<file path="config.mk">
export PLATFORM = ihp-sg13g2
export DESIGN_NAME = fdn_chan_serializer
export DESIGN_NICKNAME = d
export VERILOG_FILES = /design/src/rtl/fdn_chan_serializer.sv
export SDC_FILE = /design/constraint.sdc
export NUM_CORES = 2
export LEC_CHECK = 0
export BUFFER_PORTS_ARGS = -buffer_cell sg13g2_buf_2
export CORE_AREA = 17 17 745 748
export CTS_CLUSTER_DIAMETER = 120
export DETAILED_ROUTE_END_ITERATION = 10
export DIE_AREA = 0 0 762 765
export PLACE_DENSITY = 0.78
export SLEW_MARGIN = 20
export SYNTH_ARGS = -nofsm -noshare
export SYNTH_HDL_FRONTEND = slang
export SYNTH_SLANG_ARGS = --single-unit
export TNS_END_PERCENT = 5
</file>
<file path="constraint.sdc">
create_clock -name clk -period 1.55 [get_ports clk]
set_input_delay 0.0775 -clock clk [delete_from_list [all_inputs] [get_ports clk]]
set_output_delay 0.0775 -clock clk [all_outputs]
set_load 0.01 [all_outputs]
</file>
<file path="src/rtl/fdn_chan_serializer.sv">
// fdn_chan_serializer: ping-pong buffers parallel complex snapshots and streams
// them one channel per cycle, flagging the final sample of each frame block.
module fdn_chan_serializer #(
  parameter int wight_data_i = 25,
  parameter int N_chanals    = 32,
  parameter int N_frames     = 16
) (
  input  logic                              clk,
  input  logic                              rst,
  input  logic                              snap_vld,
  input  logic [N_chanals*wight_data_i-1:0] snapReIn,
  input  logic [N_chanals*wight_data_i-1:0] snapImIn,
  input  logic                              abort,
  input  logic                              ovf_clr,
  output logic                              vld_data_out,
  output logic                              last_data_out,
  output logic [wight_data_i-1:0]           dataReOut,
  output logic [wight_data_i-1:0]           dataImOut,
  output logic                              busy,
  output logic                              ovf
);
  localparam int W  = wight_data_i;
  localparam int BW = N_chanals * W;
  localparam int CW = (N_chanals > 1) ? $clog2(N_chanals) : 1;
  localparam int FW = (N_frames > 1) ? $clog2(N_frames) : 1;
  localparam logic [CW-1:0] CHAN_LAST  = CW'(N_chanals - 1);
  localparam logic [FW-1:0] FRAME_LAST = FW'(N_frames - 1);

  // Output stream: vld_data_out qualifies dataReOut/dataImOut/last_data_out each
  // cycle; there is no ready, the consumer must accept every valid sample.
  typedef enum logic {IDLE = 1'b0, SEND = 1'b1} state_t;

  state_t             state_q, state_d;
  logic [1:0]         full_q, full_d;
  logic               wr_ptr_q, wr_ptr_d;
  logic               rd_ptr_q, rd_ptr_d;
  logic [CW-1:0]      chan_q, chan_d;
  logic [FW-1:0]      frame_q, frame_d;
  logic               ovf_q, ovf_d;
  logic               vld_q, vld_d;
  logic               last_q, last_d;
  logic [W-1:0]       re_q, re_d;
  logic [W-1:0]       im_q, im_d;
  logic [1:0][BW-1:0] bank_re_q, bank_re_d;
  logic [1:0][BW-1:0] bank_im_q, bank_im_d;
  logic               release_bank;
  logic               can_write;
  logic               accept;
  logic               drop;

  always_comb begin
    state_d      = state_q;
    full_d       = full_q;
    wr_ptr_d     = wr_ptr_q;
    rd_ptr_d     = rd_ptr_q;
    chan_d       = chan_q;
    frame_d      = frame_q;
    vld_d        = 1'b0;
    last_d       = 1'b0;
    re_d         = re_q;
    im_d         = im_q;
    bank_re_d    = bank_re_q;
    bank_im_d    = bank_im_q;
    release_bank = 1'b0;

    case (state_q)
      IDLE: begin
        if (full_q[rd_ptr_q]) begin
          state_d = SEND;
          chan_d  = '0;
        end
      end
      SEND: begin
        vld_d  = 1'b1;
        re_d   = bank_re_q[rd_ptr_q][int'(chan_q)*W +: W];
        im_d   = bank_im_q[rd_ptr_q][int'(chan_q)*W +: W];
        last_d = (chan_q == CHAN_LAST) && (frame_q == FRAME_LAST);
        if (chan_q == CHAN_LAST) begin
          release_bank     = 1'b1;
          full_d[rd_ptr_q] = 1'b0;
          rd_ptr_d         = ~rd_ptr_q;
          chan_d           = '0;
          frame_d          = (frame_q == FRAME_LAST) ? '0 : frame_q + 1'b1;
          // Back-to-back frames only when the other bank is already loaded.
          if (!full_q[~rd_ptr_q]) state_d = IDLE;
        end else begin
          chan_d = chan_q + 1'b1;
        end
      end
      default: state_d = IDLE;
    endcase

    // A bank being drained on its last channel may be refilled on the same edge.
    can_write = !full_q[wr_ptr_q] || (release_bank && (rd_ptr_q == wr_ptr_q));
    accept    = snap_vld && can_write && !abort;
    drop      = snap_vld && !can_write && !abort;

    if (accept) begin
      full_d[wr_ptr_q]    = 1'b1;
      wr_ptr_d            = ~wr_ptr_q;
      bank_re_d[wr_ptr_q] = snapReIn;
      bank_im_d[wr_ptr_q] = snapImIn;
    end

    ovf_d = drop || (ovf_q && !ovf_clr);

    if (abort) begin
      state_d  = IDLE;
      full_d   = '0;
      wr_ptr_d = 1'b0;
      rd_ptr_d = 1'b0;
      chan_d   = '0;
      frame_d  = '0;
      vld_d    = 1'b0;
      last_d   = 1'b0;
      re_d     = '0;
      im_d     = '0;
    end
  end

  always_ff @(posedge clk or posedge rst) begin
    if (rst) begin
      state_q  <= IDLE;
      full_q   <= '0;
      wr_ptr_q <= 1'b0;
      rd_ptr_q <= 1'b0;
      chan_q   <= '0;
      frame_q  <= '0;
      ovf_q    <= 1'b0;
      vld_q    <= 1'b0;
      last_q   <= 1'b0;
      re_q     <= '0;
      im_q     <= '0;
    end else begin
      state_q  <= state_d;
      full_q   <= full_d;
      wr_ptr_q <= wr_ptr_d;
      rd_ptr_q <= rd_ptr_d;
      chan_q   <= chan_d;
      frame_q  <= frame_d;
      ovf_q    <= ovf_d;
      vld_q    <= vld_d;
      last_q   <= last_d;
      re_q     <= re_d;
      im_q     <= im_d;
    end
  end

  // Bank contents are only meaningful while the matching full flag is set.
  always_ff @(posedge clk) begin
    bank_re_q <= bank_re_d;
    bank_im_q <= bank_im_d;
  end

  assign vld_data_out  = vld_q;
  assign last_data_out = last_q;
  assign dataReOut     = re_q;
  assign dataImOut     = im_q;
  assign ovf           = ovf_q;
  assign busy          = (state_q == SEND) || (|full_q);

endmodule

</file>
# Yosys cells after proc, flatten, opt, wreduce, memory -nomap -nowiden
# Index checks and enable logic that the tools add are counted.
[word_totals] elab_cells=106 ff_bits=3267 out_inout_bits=54
[classes] n_bitwise=6 n_mux=50 reduce_logical=21 magnitude_cmp=5 mul=1 shift=2 n_eq_ne=4 n_addsub=2
[op_table] cell="two-way mux 800 bit" n=5
[op_table] cell="bitwise mux 1600 bit" n=2
[op_table] cell="demux 800 bit (select 1 bit)" n=1
[op_table] cell="variable part select 800 x 11 -> 25 bit" n=1
[op_table] cell="variable part select 800 x 32 -> 25 bit" n=1
[op_table] cell="two-way mux 25 bit" n=4
[op_table] cell="two-way mux 1 bit" n=23
[op_table] cell="two-way mux 4 bit" n=4
[op_table] cell="two-way mux 5 bit" n=3
[op_table] cell="multiplier 5 x 5 -> 10 bit, second input constant" n=1
[op_table] cell="one-hot mux 5 bit (2 select lines)" n=1
[op_table] cell="logical AND 1 bit" n=9
[op_table] cell="two-way mux 2 bit" n=4
[op_table] cell="< comparator 1 x 2 -> 1 bit, second input constant" n=3
[op_table] cell="nonzero test 2 bit" n=3
[op_table] cell="adder 5 x 1 -> 5 bit, second input constant" n=1
[op_table] cell="equality test 5 bit, second input constant" n=1
[op_table] cell="adder 4 x 1 -> 4 bit, second input constant" n=1
[op_table] cell="equality test 4 bit, second input constant" n=1
[op_table] cell="zero test 1 bit" n=4
[op_table] cell="logical OR 1 bit" n=3
[op_table] cell="inequality test 3 bit, second input constant" n=1
[op_table] cell="NOT 1 bit" n=3
[op_table] cell="AND 2 bit" n=1
[op_table] cell="other kinds (8)" n=10

# Longest topological paths before layout
[logic_depth] word_depth=11 depth_mapped=13 mapped_depth_nobuf=7

# Least setup slack after synthesis
# No wires, ideal clock.
[synth_path] kind="register to register" startpoint="register chan_q[4]" endpoint="register bank_im_q[1101] (netlist name)" path_stages_with_launch=14 required_ns=1.428 setup_time_ns=0.122 period_less_slack_ns=1.605 slack_ns=-0.055 arrival_ns=1.484 path_buffers=7 path_cell_list="dfrbpq_1 buf_16 nand2_2 buf_8 nor4_2 buf_8 inv_4 o21ai_1 and3_1 buf_8 buf_16 buf_16 buf_8 mux2_1"
[synth_between] elab_chain_cells=7
[synth_lines] element="start: declaration" line_no="37" source="logic [CW-1:0] chan_q, chan_d;"
[synth_lines] element="start signal: assignment" line_no="139" source="chan_q <= chan_d;"
[synth_lines] element="equality test 5 bit" line_no="78" source="if (chan_q == CHAN_LAST) begin"
[synth_lines] element="two-way mux 1 bit" line_no="78"
[synth_lines] element="two-way mux 1 bit" line_no="66" source="case (state_q)"
[synth_lines] element="logical AND 1 bit" line_no="94" source="can_write = !full_q[wr_ptr_q] || (release_bank && (rd_ptr_q == wr_ptr_q));"
[synth_lines] element="logical OR 1 bit" line_no="94"
[synth_lines] element="logical AND 1 bit (2 in a row)" line_no="95" source="accept = snap_vld && can_write && !abort;"
[synth_lines] element="end signal: assignment" line_no="152" source="bank_im_q <= bank_im_d;"
[synth_lines] element="end: declaration" line_no="45" source="logic [1:0][BW-1:0] bank_im_q, bank_im_d;"
# Every way passes these cells.
# A chain may end at the register's enable or synchronous reset.

# Worst setup path after layout
[layout_path] startpoint="register chan_q[0]" endpoint="register im_q[5], in the netlist dataImOut[5]"
[layout_between] elab_chain_cells=4
[layout_lines] element="multiplier 5 x 5 -> 10 bit" line_no="76" source="im_d = bank_im_q[rd_ptr_q][int'(chan_q)*W +: W];"
[layout_lines] element="variable part select 800 x 11 -> 25 bit" line_no="76"
[layout_lines] element="two-way mux 25 bit" line_no="66"
[layout_lines] element="two-way mux 25 bit" line_no="107" source="if (abort) begin"
[layout_lines] element="end signal: assignment" line_no="145" source="im_q <= im_d;"
[layout_lines] element="end: declaration" line_no="43" source="logic [W-1:0] im_q, im_d;"
# Every way passes these cells. The select of a mux whose other input is x is not followed.

==> run_results.csv <==
group,metric,value,unit
synthesis,synth_most_common_cell,"mux2_1",
synthesis,yosys.area.top_type_share,0.5723,
sta,setup_slack,-560.6,ps
critical_path,crit_path_start_kind,"flop",
grt,antenna_found_initial,186,
synthesis,syn_inst,9588,
detailed_routing,drc,0,
sta,worstMarginPinSlew,498.8,ps
critical_path,crit_required,1940,ps
clock_network,cts.sinks,3267,
critical_path,cp_data_arrival_time,2500,ps
cells_and_area,design_area,401900,um^2
synthesis,synth-seq-area-share,0.5723,
die,die_h,765,um
critical_path,timing.critical_path.fanout_max,8,
sta,whs,153.8,ps
clock_network,clk_latency,530,ps
die,num_rows,192,
critical_path,crit_slowest_cell,"mux4_1",
die,dieArea,582900,um^2
clock_network,clockRootBuffer,"buf_16",
run_status,outcome,"finished, violations left",
die,fp.dieW,762,um
detailed_routing,ant_nets,0,
die,nWellTaps,0,
synthesis,netlist_area,279700,um^2
placed_design,io_buffers,1658,
detailed_routing,vias_per_cell,7.148,
clock_network,cts_buffer_depth,4,
detailed_routing,wl_per_cell,56.75,um
die,fp.coreArea,528100,um^2
sta,finalClockSkew,24.55,ps
power_and_ir_drop,p_leak,12670,nW
sta,fmax,473.8,MHz
critical_path,worst_r2r_path_depth,12,
sta,maxSlewViolCount,0,
power_and_ir_drop,cellPowerDensity,762.6,nW/um^2
sta,hold_viol_final,0,
clock_network,tritoncts,"built",
synthesis,synth_common_cells,"mux2_1 (3,559), dfrbpq_1 (3,267), mux4_1 (624)",
grt,grt_pass1_vias,126800,
cells_and_area,post-route-util,0.7610,
clock_network,clk_pin_slew_worst_paths,30,ps
sta,setup_violations,3253,
sta,relSlewSlack,0.8011,
clock_network,cts_buffers,481,
critical_path,cp-end-kind,"flop",
placed_design,place_congestion,0.6153,
synthesis,ys.flop_type,"dfrbpq_1",
sta,period_needed,2111,ps
grt,grt_use_total,0.2075,
synthesis,synth_area_leaders,"dfrbpq_1 (57%), mux2_1 (23%), mux4_1 (8.5%)",
detailed_routing,wl,1069000,um
synthesis,ys_ff_latch,3267,
detailed_routing,num_vias,134600,
critical_path,path_cells,"buf_1 > buf_8 > buf_1 > buf_8 > buf_8 > buf_8 > buf_2 > mux4_1 > mux2_1 > a221oi_1 > and2_2 > o21ai_1",
cells_and_area,area_growth,43.70,%
sta,drv_fanout,4,
synthesis,synth_warnings,1,
die,io_pins,1659,
sta,rsz0062_at_grt,"true",
power_and_ir_drop,peakVddDrop,0.02034,V
critical_path,max_stage_delay,300,ps
job,drv_cap,0,
critical_path,critPathKind,"flop to flop",
critical_path,cp_common_cell,"buf_8",
detailed_routing,drt-initial-drc-count,16990,
clock_network,htree_num_levels,6,
sta,fin_setup_tns,-897730,ps
synthesis,synth_top_area_cell,"dfrbpq_1",
cells_and_area,nNetsFinal,20320,
detailed_routing,first_pass_iters,5,
die,initial_core_util,0.5296,
cells_and_area,drive_gt1_frac,0.1998,
run_status,failed_checks,"fanout limit, setup timing",
placed_design,place_hpwl,637000,um
worst_hold_path,worstHoldPathCells,3,
synthesis,synth_area_per_cell,29.17,um^2
worst_hold_path,hp-class,"input pin to flop",
grt,grt_max_degree,17,
placed_design,placed_cell_area,328800,um^2
synthesis,yosysUniqueCellTypes,33,
sta,period_share,1.362,
grt,grt_overflow,0,
grt,grt_pass1_wl,1315000,um
==> cell families after synthesis <==
group	share of synthesized area
compound gates	0.03295
simple gates	0.01473
flops	0.5723
mux	0.3159
buf+inv	0.06386
xor+xnor	0.0002595
other cells	0.00002595
==> area by class of cell <==
cell class / instances / area, um^2
multi-input cells: 5532 / 102100
clock buffers: 523 / 23680
inverters: 23 / 165.1
tie cells: 3200 / 23220
fillers: 16790 / 126200
flip-flops and latches: 3267 / 160100
repair buffers: 6205 / 92240
clock inverters: 1 / 5.443
diodes: 86 / 468.1
==> power breakdown <==
part	switching (mW)	internal, mW
Sequential	16.3	156
Clock	29.3	48.9
Combinational	23.4	33.0
Total	69.0	237
==> routing by layer <==
metal   global-route usage  vias to the layer above  wire length [um]
Metal5            0.004002                        -             10270
Metal4             0.06020                      669            166700
Metal3              0.2981                    12560            403100
Metal2              0.4893                    66800            489000
Metal1                   -                    54600                 -
==> per-stage QoR <==
step	power (mW)	setup slack [ps]	instances
after floorplan	194.6	-24.57	12790
after global placement	210.1	-664.9	15540
after detailed placement	212.0	-886.6	15550
after CTS	290.8	-374.6	18620
after global routing	311.1	-615.3	18820
final	306.5	-560.6	18840
==> sequential cells by signal, indices dropped and copies added, names as in the netlist <==
| name | cells |
|---|---|
| rd_ptr_q | 1 |
| wr_ptr_q | 1 |
| chan_q | 5 |
| frame_q | 4 |
| bank_re_q | 1600 |
| full_q | 2 |
| last_data_out | 1 |
| ovf | 1 |
| bank_im_q | 1600 |
| dataReOut | 25 |
| state_q | 1 |
| vld_data_out | 1 |
| dataImOut | 25 |
==> path summary, 6_finish.rpt <==
kind,to,slack [ps],from
min in group asynchronous,ovf,570,rst
worst max register to register,dataImOut[5],-560,chan_q[0]
max in group asynchronous,dataImOut[5],480,rst
worst max-delay path,dataImOut[5],-560,chan_q[0]
worst min register to register,dataImOut[24],290,dataImOut[24]
worst min-delay path,bank_im_q[59],150,snapImIn[59]
==> critical path, delay by kind of cell, from the launching register on <==
family          cells  cell delay, ps
buf+inv             7             740
simple gates        1             210
flops               1             220
mux                 2             500
compound gates      2             310
==> what timing repair did <==
action                                 in CTS  in global routing
setup buffers                              84                125
pin swaps                                  84                 61
hold buffers                             2466                 31
resized for setup                         303                354
gates cloned                                0                  0
setup endpoints to repair                3252               3263
endpoints found under the hold margin    3213                 34
==> placed cells by master (no fill, tap or decap), types with 261 or more instances in the layout <==
master / instances
dlygate4sd3_1: 2497
buf_1: 575
mux4_1: 624
tiehi: 3200
dfrbpq_1: 3264
buf_8: 584
mux2_1: 3543
o21ai_1: 261
buf_16: 772
buf_2: 2058
(Power assumes the default switching activity.)
